<file path="src/rtl/demux1to2_stream_if.sv">
// Valid/ready handshake bundle for demux1to2_stream: one producer side and NUM_OUT consumer lanes.
// slave = the demultiplexer's view; master = the environment driving it.
interface demux1to2_stream_if #(
  parameter int DATA_W = 8,
  parameter int SEL_W  = 1
);
  localparam int NUM_OUT = 2 ** SEL_W;

  logic               in_valid;
  logic               in_ready;
  logic [DATA_W-1:0]  in_data;
  logic [SEL_W-1:0]   in_sel;
  logic [NUM_OUT-1:0] out_valid;
  logic [NUM_OUT-1:0] out_ready;
  logic [DATA_W-1:0]  out_data;

  modport slave (
    input  in_valid, in_data, in_sel, out_ready,
    output in_ready, out_valid, out_data
  );

  modport master (
    output in_valid, in_data, in_sel, out_ready,
    input  in_ready, out_valid, out_data
  );
endinterface

</file>
<file path="src/rtl/demux1to2_stream.sv">
// Registered 1-to-NUM_OUT stream demultiplexer with a single-entry output register.
// Define DEMUX_CNT_EN to add per-channel 16-bit delivered-beat counters on out_cnt.
module demux1to2_stream #(
  parameter int DATA_W = 8,
  parameter int SEL_W  = 1
) (
  input  logic clk,
  input  logic rst,
  demux1to2_stream_if.slave s_if
`ifdef DEMUX_CNT_EN
  ,
  output logic [(2**SEL_W)*16-1:0] out_cnt
`endif
);
  localparam int NUM_OUT = 2 ** SEL_W;

  typedef enum logic {S_EMPTY, S_FULL} state_t;

  state_t             r_state;
  state_t             w_state_nxt;
  logic [DATA_W-1:0]  r_data;
  logic [SEL_W-1:0]   r_sel;
  logic               w_deliver;
  logic               w_accept;
  logic               w_in_ready;

  // Only the held beat's own channel can release it; other ready bits are ignored.
  assign w_deliver  = (r_state == S_FULL) && s_if.out_ready[r_sel];
  assign w_in_ready = (r_state == S_EMPTY) || w_deliver;
  assign w_accept   = s_if.in_valid && w_in_ready;

  assign s_if.in_ready  = w_in_ready;
  assign s_if.out_data  = r_data;
  assign s_if.out_valid = (r_state == S_FULL) ? (NUM_OUT'(1) << r_sel) : '0;

  always_ff @(posedge clk) begin
    if (rst) begin
      r_state <= S_EMPTY;
    end else begin
      r_state <= w_state_nxt;
    end
  end

  always_comb begin
    w_state_nxt = r_state;
    case (r_state)
      S_EMPTY: if (w_accept) w_state_nxt = S_FULL;
      S_FULL:  if (w_deliver && !w_accept) w_state_nxt = S_EMPTY;
      default: w_state_nxt = S_EMPTY;
    endcase
  end

  always_ff @(posedge clk) begin
    if (rst) begin
      r_data <= '0;
      r_sel  <= '0;
    end else if (w_accept) begin
      r_data <= s_if.in_data;
      r_sel  <= s_if.in_sel;
    end
  end

`ifdef DEMUX_CNT_EN
  logic [15:0] r_cnt [NUM_OUT];

  always_ff @(posedge clk) begin
    if (rst) begin
      for (int k = 0; k < NUM_OUT; k++) r_cnt[k] <= '0;
    end else if (w_deliver) begin
      r_cnt[r_sel] <= r_cnt[r_sel] + 16'd1;
    end
  end

  for (genvar g = 0; g < NUM_OUT; g++) begin : g_cnt
    assign out_cnt[16*g +: 16] = r_cnt[g];
  end
`endif
endmodule

</file>
<file path="src/flat_wrapper.sv">
// flat-port wrapper written by rule: the top's interface ports become plain ports
module demux1to2_stream_flat 
#(
  parameter int DATA_W = 8,
  parameter int SEL_W  = 1
)
  (clk, rst, s_if_in_valid, s_if_in_data, s_if_in_sel, s_if_out_ready, s_if_in_ready, s_if_out_valid, s_if_out_data);
  demux1to2_stream_if #(.DATA_W(DATA_W), .SEL_W(SEL_W)) s_if_i ();
  input  logic clk;
  input  logic rst;
  input wire logic [$bits(s_if_i.in_valid)-1:0] s_if_in_valid;
  input wire logic [$bits(s_if_i.in_data)-1:0] s_if_in_data;
  input wire logic [$bits(s_if_i.in_sel)-1:0] s_if_in_sel;
  input wire logic [$bits(s_if_i.out_ready)-1:0] s_if_out_ready;
  output wire logic [$bits(s_if_i.in_ready)-1:0] s_if_in_ready;
  output wire logic [$bits(s_if_i.out_valid)-1:0] s_if_out_valid;
  output wire logic [$bits(s_if_i.out_data)-1:0] s_if_out_data;
  assign s_if_i.in_valid = s_if_in_valid;
  assign s_if_i.in_data = s_if_in_data;
  assign s_if_i.in_sel = s_if_in_sel;
  assign s_if_i.out_ready = s_if_out_ready;
  assign s_if_in_ready = s_if_i.in_ready;
  assign s_if_out_valid = s_if_i.out_valid;
  assign s_if_out_data = s_if_i.out_data;
  demux1to2_stream #(.DATA_W(DATA_W), .SEL_W(SEL_W)) u_core (.clk(clk), .rst(rst), .s_if(s_if_i));
endmodule
</file>
<file path="config.mk">
export PLATFORM = asap7
export DESIGN_NAME = demux1to2_stream_flat
export DESIGN_NICKNAME = d
export VERILOG_FILES = /design/src/rtl/demux1to2_stream_if.sv /design/src/rtl/demux1to2_stream.sv /design/src/flat_wrapper.sv
export SDC_FILE = /design/constraint.sdc
export NUM_CORES = 1
export LEC_CHECK = 0
export BUFFER_PORTS_ARGS = -buffer_cell BUFx2_ASAP7_75t_R
export CORE_MARGIN = 1.2
export CORE_UTILIZATION = 54
export CORNER = BC
export CTS_CLUSTER_SIZE = 25
export DETAILED_ROUTE_END_ITERATION = 10
export HOLD_SLACK_MARGIN = 10.0
export PLACE_DENSITY = 0.86
export SYNTH_ARGS = -nofsm -noshare
export SYNTH_HDL_FRONTEND = slang
export SYNTH_SLANG_ARGS = --single-unit
</file>
<file path="constraint.sdc">
# times in ps, capacitances in fF
create_clock -name clk -period 170 [get_ports clk]
set_clock_uncertainty 15 [all_clocks]
set_input_delay 34 -clock clk [delete_from_list [all_inputs] [get_ports clk]]
set_output_delay 34 -clock clk [all_outputs]
set_load 5 [all_outputs]
</file>
==> out/metrics.yaml, run 1 <==
status: "finished with violations"
failed_checks: "negative setup slack"
maxCapViolCount: 0
drt-total-wl_um: 263
globalRouteOverflowTotal: 0
clockPowerShare: 0.237
drt-pass1-iter-count: 2
yosys.area_share.simple: 0.3066
synth_comb_area_leader: "compound AO/OA/AOI/OAI gates"
power.density_nw_per_um2: 16970
min_period_ps: 183.6
layout-drive-gt1-share: 0.6183
ys_types: 18
ys_ff_latch: 10
startpoint_type: "flop"
rsz0062_at_grt: "yes"
clock_path_buffers: 2
cts-root-buf: "BUFx2"
track_usage: 0.05975
dieArea_um2: 57.11
via_per_inst: 6.000
cp.arrival_ps: 135
setup_viol: 3
yosysSeqAreaShare: 0.2030
layout_commonest_cell: "BUFx2"
h-tree-depth: 1
syn_avg_cell_area_um2: 0.1465
switching_power_mw: 0.1115
timing.final.hold_violations: 0
design.core.area_um2: 24.67
slew_headroom: 0.8109
fmax_ghz: 5.447
gp_congestion: 0.4646
cp.required_ps: 121
port_buffers: 24
critPathMaxFanout: 2
cts_tree: "done"
cp_cell_sequence: "BUFx3, OA211x2, INVx2, BUFx6f"
grt_start_max_net_pins: 19
dp_slack_ps: 5.623
period_share: 1.080
io_pins: 25
slowest_delay_ps: 41
finalPower_mw: 0.3073
antenna_left: 0
reg2regPathDepth: 6
rows: 18
drcViolationCount: 0
syn_inst: 98
dp_hpwl_um: 197.3
pwr-share-seq: 0.367
start_util: 0.5821
worst_slack_ps: -13.60
synthXorXnorAreaFrac: 0
cp_slowest_cell: "DFFHQNx1"
comb_power_share: 0.396
critPathKind: "reg2out"
cts.sinks: 10
leakage_nw: 10.06
synth_nets: 112
worst_pin_slew_ps: 60.50
routedWlPerCell_um: 1.575
die_h_um: 7.557
die_x_um: 7.557
ir_drop_uv: 6841
synth_compound_gate_area_share: 0.3645
path_clk_slew_ps: 16
holdPathStages: 3
num_vias: 1002
mostFrequentLayoutCells: "BUFx2 (24), NOR3x1 (16), INVx1 (11)"
fin_nets: 146
antenna_cells: 0
insertion_delay_ps: 30
slew_viol_final: 0
synthesis.area_um2: 14.36
end_kind: "output port"
drtIter0Drc: 9
power.internal_mw: 0.1957
synth.yosys.warnings: 1
switching_share: 0.3630
grt_pass1_vias: 1059
cts_made_buffers: 3
syn_to_final_growth_pct: 26.09
hold_path.class: "in2reg"
yosys.area_share.adder: 0
grt_pass1_wl_um: 443
[worst paths after layout]
kind | from | endpoint | slack, ps
setup / recovery | u_core.r_sel | s_if_in_ready | -14
hold reg to reg | u_core.s_if.out_data[3] | u_core.s_if.out_data[3] | 48
setup reg to reg | u_core.r_sel | u_core.s_if.out_data[5] | 7
hold / removal | s_if_in_data[0] | u_core.s_if.out_data[0] | 14
[routing by layer]
layer / up-vias / global-route usage / wire [um]
M1: 416 / - / -
M2: 524 / 0.1174 / 98
M3: 50 / 0.1218 / 125
M4: 12 / 0.02297 / 24
M5: 0 / 0.02870 / 14
M6: 0 / 0 / 0
M7: - / 0 / 0
[registers in the layout, indices dropped and copies added, names as in the netlist]
signal                cells
u_core.s_if.out_data      8
u_core.r_sel              1
u_core.r_state            1
[layout make-up]
class                      instances  area, um2
clock buffer                       4     0.3353
sequential                        10      2.916
inverter                          13     0.5978
fill                             125      6.561
multi-input combinational         66      9.696
tap                               36      1.050
timing repair buffer              38      3.514
[kinds of logic (layout without fill, tap and decap cells)]
logic type	after synthesis	in the layout
and+or+nand+nor	37	37
AOI/OAI and AO/OA	29	29
buffers and inverters	22	55
DFF	10	10
[cell usage after synthesis]
library cell  count  area, um2
OA211x2          10      1.166
AND3x1            8     0.6998
AND2x2            9     0.7873
AO31x2            8      1.866
NOR2x1            1    0.08748
OA21x2            1     0.1021
AO211x2           8      1.866
NOR3x1           16      2.566
INVx2             1    0.05832
BUFx12f           2     0.5249
INVx1            12     0.5249
DFFHQNx1         10      2.916
BUFx2             2     0.1458
BUFx4f            2     0.2333
BUFx3             2     0.1750
OAI21x1           2     0.2333
NAND2x1           3     0.2624
BUFx6f            1     0.1458
[critical path, delay by kind of cell (launching register included)]
family / cells / cell delay, ps
AOI/OAI and AO/OA: 1 / 24
DFF: 1 / 41
buffers and inverters: 3 / 38
[timing repair]
item                                    in CTS  in global routing
setup buffers                                5                  1
hold buffers                                 0                  0
endpoints found under the setup margin       3                 11
pin swaps                                   10                  1
gates resized for setup                     10                  6
[power groups by stage]
stage / Clock (mW) / Sequential [mW] / Combinational [mW]
after floorplan: 0 / 0.114 / 0.0881
after global placement: 0 / 0.115 / 0.106
after detailed placement: 0 / 0.116 / 0.108
final: 0.0728 / 0.113 / 0.122
after CTS: 0.0724 / 0.113 / 0.117
after global routing: 0.0758 / 0.114 / 0.127
[through the flow]
step                TNS [ps]    util  cell area, um2  cells  hold slack, ps
finish                -30.10  0.7340           18.11    167           14.18
global route          -39.81  0.7340           18.11    167           14.18
CTS                   -30.60  0.7204           17.77    166           14.17
detailed placement         0  0.6767           16.69    157           46.71
global placement           0  0.6767           16.69    157           46.74
floorplan                  0       -           14.36     98           35.17
Note: power is estimated with default switching activity, not from simulation.
==> run 2, diff against run 1 <==
--- a/config.mk
+++ b/config.mk
@@ -7,12 +7,12 @@
 export LEC_CHECK = 0
 export BUFFER_PORTS_ARGS = -buffer_cell BUFx2_ASAP7_75t_R
 export CORE_MARGIN = 1.2
-export CORE_UTILIZATION = 54
+export CORE_UTILIZATION = 26
 export CORNER = BC
 export CTS_CLUSTER_SIZE = 25
 export DETAILED_ROUTE_END_ITERATION = 10
 export HOLD_SLACK_MARGIN = 10.0
-export PLACE_DENSITY = 0.86
+export PLACE_DENSITY = 0.53
 export SYNTH_ARGS = -nofsm -noshare
 export SYNTH_HDL_FRONTEND = slang
 export SYNTH_SLANG_ARGS = --single-unit
==> constraint.sdc (replaced) <==
# times in ps, capacitances in fF
create_clock -name clk -period 160 [get_ports clk]
set_clock_uncertainty 15 [all_clocks]
set_input_delay 32 -clock clk [delete_from_list [all_inputs] [get_ports clk]]
set_output_delay 32 -clock clk [all_outputs]
set_load 0.5 [all_outputs]
==> run 2 against run 1 <==
The flow still finishes with violations (negative setup slack). Critical path depth is the same. Design area increased by 3.8%. Clock power up 3.6%. Via count decreased by 2.9%. Core utilization fell by 37 points. Total power is 0.97% higher. Die area grew 69%. Wire length up 4.6%. Worst hold slack got worse by 1.9 ps. Final cell count rose by 11%. Critical endpoint unchanged.
==> out/metrics.yaml, run 2 (same netlist as run 1, synthesis figures left out) <==
holdPathStages: 3  # unchanged
slew_headroom: 0.8163  # +0.005414
fin_nets: 149  # +2.1%
path_clk_slew_ps: 16  # about the same
insertion_delay_ps: 30  # about the same
drt-total-wl_um: 275  # +4.6%
cp.required_ps: 113  # -8 ps
power.density_nw_per_um2: 16510  # -2.7%
num_vias: 973  # -2.9%
h-tree-depth: 1  # unchanged
globalRouteOverflowTotal: 0  # unchanged
start_util: 0.2786  # -0.3036
stdcell_count: 186  # +11%
layout_commonest_cell: "BUFx2"
cp.arrival_ps: 131  # -3 ps
gp_congestion: 0.4740  # +2.0%
fin_util: 0.3645  # -0.3695
slew_viol_final: 0  # unchanged
rows: 26  # +8
drtIter0Drc: 15  # +6
clock_path_buffers: 2  # unchanged
drt-pass1-iter-count: 2  # unchanged
drcViolationCount: 0  # unchanged
timing.final.hold_violations: 0  # unchanged
design.core.area_um2: 51.55  # +110%
cts-root-buf: "BUFx2"
ir_drop_uv: 3070  # -55%
finalPower_mw: 0.3102  # +0.97%
maxCapViolCount: 0  # unchanged
reg2regPathDepth: 6  # unchanged
worst_slack_ps: -18.40  # -4.792 ps
grt_pass1_wl_um: 441  # -0.45%
leakage_nw: 10.18  # +1.3%
final.setup.tns_ps: -46.07  # -15.97 ps
antenna_cells: 0  # unchanged
port_buffers: 24  # unchanged
failed_checks: "negative setup slack"
track_usage: 0.03584  # -0.02391
layout-drive-gt1-share: 0.6194  # +0.001082
min_period_ps: 178.4
dp_hpwl_um: 207.8  # +5.3%
grt_start_max_net_pins: 19  # unchanged
end_kind: "output port"
setup_viol: 5  # +2
cts_tree: "done"
largest_reg_flops: 8  # unchanged
syn_to_final_growth_pct: 30.87
antenna_left: 0  # unchanged
cts_made_buffers: 3  # unchanged
dieArea_um2: 96.67  # +69%
grt_pass1_vias: 955  # -9.8%
startpoint_type: "flop"
io_pins: 25  # unchanged
die_x_um: 9.832  # +30%
mostFrequentLayoutCells: "BUFx2 (24), NOR3x1 (16), INVx1 (12), BUFx3 (12)"
critPathKind: "reg2out"
hold_path.class: "in2reg"
routedWlPerCell_um: 1.478  # -6.1%
via_per_inst: 5.231  # -13%
status: "finished with violations"
ctsHoldBuffers: 0  # unchanged
period_share: 1.115
worst_pin_slew_ps: 58.77  # -1.732 ps
dp.cells: 173  # +10%
cts.sinks: 10  # unchanged
rsz0062_at_grt: "yes"
fmax_ghz: 5.606
critPathMaxFanout: 3  # +1
die_h_um: 9.832  # +30%
==> run 2: final timing paths <==
path	start	to	slack (ps)
worst max-delay path	u_core.r_sel	s_if_in_ready	-18
worst min register to register	u_core.s_if.out_data[5]	u_core.s_if.out_data[5]	47
worst max register to register	u_core.r_sel	u_core.s_if.out_data[1]	-0.3
worst min-delay path	s_if_in_data[0]	u_core.s_if.out_data[0]	12
==> run 2: final cells by class <==
class / count / area (um2)
timing repair buffer: 41 / 3.747
clock buffer: 4 / 0.3353
fill: 266 / 32.76
tap: 52 / 1.516
inverter: 13 / 0.5832
sequential: 10 / 2.916
multi-input combinational: 66 / 9.696
==> run 2: power breakdown <==
group	switching, mW	internal [mW]
logic	0.0526	0.0630
clock network	0.0352	0.0401
registers	0.0124	0.107
==> run 2: what timing repair did <==
action | in CTS | in global routing
gates resized for setup | 4 | 2
setup endpoints to repair | 4 | 11
pin swaps | 2 | 0
setup buffers | 9 | 0
==> run 2: worst max-delay path, cell delays in order, from the launching register on <==
cell and delay (ps):
DFFHQNx1 41, BUFx3 18, OA211x2 23, INVx1 7, BUFx3 12
==> run 2: per-stage QoR <==
step	cell area [um2]	setup WS, ps	hold slack [ps]
6_report	18.79	-18.40	12.31
5_1_grt	18.79	-23.51	11.51
4_1_cts	18.74	-17.95	12.25
3_5_place_dp	17.39	-3.097	46.17
3_3_place_gp	17.39	-1.378	46.11
2_1_floorplan	14.36	6.706	33.17
==> run 2: layer usage <==
metal / track usage / wire, um
M7: 0 / 0
M6: 0 / 0
M5: 0.01287 / 14
M4: 0.02812 / 31
M3: 0.06419 / 124
M2: 0.07145 / 105
==> run 3, diff against run 2 <==
--- a/config.mk
+++ b/config.mk
@@ -13,6 +13,8 @@
 export DETAILED_ROUTE_END_ITERATION = 10
 export HOLD_SLACK_MARGIN = 10.0
 export PLACE_DENSITY = 0.53
+export SETUP_SLACK_MARGIN = 30.0
+export SLEW_MARGIN = 30
 export SYNTH_ARGS = -nofsm -noshare
 export SYNTH_HDL_FRONTEND = slang
 export SYNTH_SLANG_ARGS = --single-unit
==> run 3 against run 2 <==
The flow still finishes with violations (negative setup slack). Non-clock buffer count grew 8. Largest cell class unchanged. Critical path type unchanged. Highest routed layer unchanged. Total power grew 3.1%. Maximum frequency shrank 1.6%. Sequential power shrank 3%. Design area grew 3.6%. Critical path depth is the same. Global-route usage shrank 0.14 points.
==> out/metrics.yaml, run 3 (same netlist as run 1, synthesis figures left out) <==
status: "finished with violations"
routedWlPerCell_um: 1.392  # -5.9%
startpoint_type: "flop"
cts_made_buffers: 3  # unchanged
grt_pass1_vias: 1019  # +6.7%
timing.final.hold_violations: 0  # unchanged
hold_path.class: "in2reg"
cp.arrival_ps: 134  # +3 ps
insertion_delay_ps: 29  # about the same
failed_checks: "negative setup slack"
h-tree-depth: 1  # unchanged
drt-total-wl_um: 270  # -1.8%
final.setup.tns_ps: -76.50  # -30.43 ps
final_cell_area_um2: 19.48  # +3.6%
power.internal_mw: 0.2200  # +4.8%
dp.cells: 177  # +2.3%
io_pins: 25  # unchanged
setup_viol: 11  # +6
comb_power_share: 0.415  # +0.043
die_x_um: 9.832  # unchanged
cts_tree: "done"
grt_start_max_net_pins: 19  # unchanged
layout-drive-gt1-share: 0.6549  # +0.03553
period_share: 1.133  # +0.01820
power.density_nw_per_um2: 16420  # -0.51%
num_vias: 1033  # +6.2%
worst_pin_slew_ps: 60.16  # +1.397 ps
antenna_left: 0  # unchanged
stdcell_count: 194  # +4.3%
slew_viol_final: 0  # unchanged
switching_share: 0.3123  # -0.01089
maxCapViolCount: 0  # unchanged
mostFrequentLayoutCells: "BUFx3 (27), BUFx2 (19), NOR3x1 (16)"
fin_nets: 157  # +5.4%
end_kind: "output port"
switching_power_mw: 0.09990  # -0.36%
port_buffers: 24  # unchanged
min_period_ps: 181.3  # +2.911 ps
fmax_ghz: 5.515  # -1.6%
dp_slack_ps: 4.818  # +7.915 ps
place_area_um2: 17.76  # +2.1%
cts.sinks: 10  # unchanged
drtIter0Drc: 17  # +2
via_per_inst: 5.325  # +1.8%
antenna_cells: 0  # unchanged
critPathKind: "reg2out"
path_clk_slew_ps: 14  # -2 ps
syn_to_final_growth_pct: 35.64
nFillCells: 270  # +1.5%
drcViolationCount: 0  # unchanged
clockPowerShare: 0.227  # -0.016
gp_congestion: 0.4783  # +0.91%
leakage_nw: 11.03  # +8.3%
slew_headroom: 0.8120  # -0.004364
pwr-share-seq: 0.358  # -0.027
layout_commonest_cell: "BUFx3"
dp_hpwl_um: 217.8  # +4.8%
dieArea_um2: 96.67  # unchanged
largest_reg_flops: 8  # unchanged
ir_drop_uv: 3141  # +2.3%
start_util: 0.2786  # unchanged
globalRouteOverflowTotal: 0  # unchanged
design.core.area_um2: 51.55  # unchanged
grt_pass1_wl_um: 431  # -2.3%
rows: 26  # unchanged
critPathMaxFanout: 5  # +2
clock_path_buffers: 2  # unchanged
rsz0062_at_grt: "yes"
worst_slack_ps: -21.31  # -2.911 ps
drt-pass1-iter-count: 2  # unchanged
cts-root-buf: "BUFx2"
whs_ps: 13.44  # +1.137 ps
die_h_um: 9.832  # unchanged
cp.required_ps: 113  # about the same
track_usage: 0.03445  # -0.001396
## run 3: changes by cell type in the layout (fill, tap and decap cells not counted), moves of 2 or more
cell / change
BUFx3: +15
BUFx2: -5
DFFHQNx1: -2
DFFHQNx2: +2
BUFx6f: -2
## run 3: area by class of cell
type,count,area (um2),area share
timing repair buffer,49,4.403,0.2260
inverter,13,0.5832,0.02994
sequential,10,2.945,0.1512
multi-input combinational,66,9.696,0.4978
tap,52,1.516,0.07784
clock buffer,4,0.3353,0.01722
## run 3: what timing repair did
action	4_1_cts	5_1_grt
hold buffers	0	0
resized for setup	11	2
setup buffers	8	4
gates cloned	1	0
setup endpoints to repair	21	21
pin swaps	11	0
## run 3: path summary, 6_finish.rpt
check | start | endpoint | slack (ps) | cells past startpoint
max | u_core.r_sel | s_if_in_ready | -21 | 4
min | s_if_in_data[1] | u_core.s_if.out_data[1] | 13 | 3
max reg2reg | u_core.r_sel | u_core.s_if.out_data[2] | -3 | 6
min reg2reg | u_core.s_if.out_data[7] | u_core.s_if.out_data[7] | 54 | 4
## run 3: worst max-delay path, cell delays in order (launching register included)
cell	delay, ps
DFFHQNx2	50
NAND2x2	8
OA211x2	28
INVx1	7
BUFx3	12
## run 3: per-layer routing
metal,track usage,vias up,wire length [um]
M3,0.07054,36,133
M5,0.01587,0,15
M7,0,-,0
M6,0,0,0
M1,-,438,-
M4,0.01323,12,14
M2,0.06760,547,107
## run 3: stage by stage
step | total power, mW | utilization
final | 0.3199 | 0.3778
after global routing | 0.3304 | 0.3778
after CTS | 0.3157 | 0.3696
after detailed placement | 0.2279 | 0.3445
after global placement | 0.2267 | 0.3445
after floorplan | 0.2029 | -
## run 3: power by group through the flow
stage / Combinational [mW] / Clock, mW / Sequential, mW
detailed placement: 0.104 / 0 / 0.124
finish: 0.133 / 0.0726 / 0.115
floorplan: 0.0807 / 0 / 0.122
global placement: 0.103 / 0 / 0.124
global route: 0.138 / 0.0769 / 0.115
CTS: 0.126 / 0.0745 / 0.115
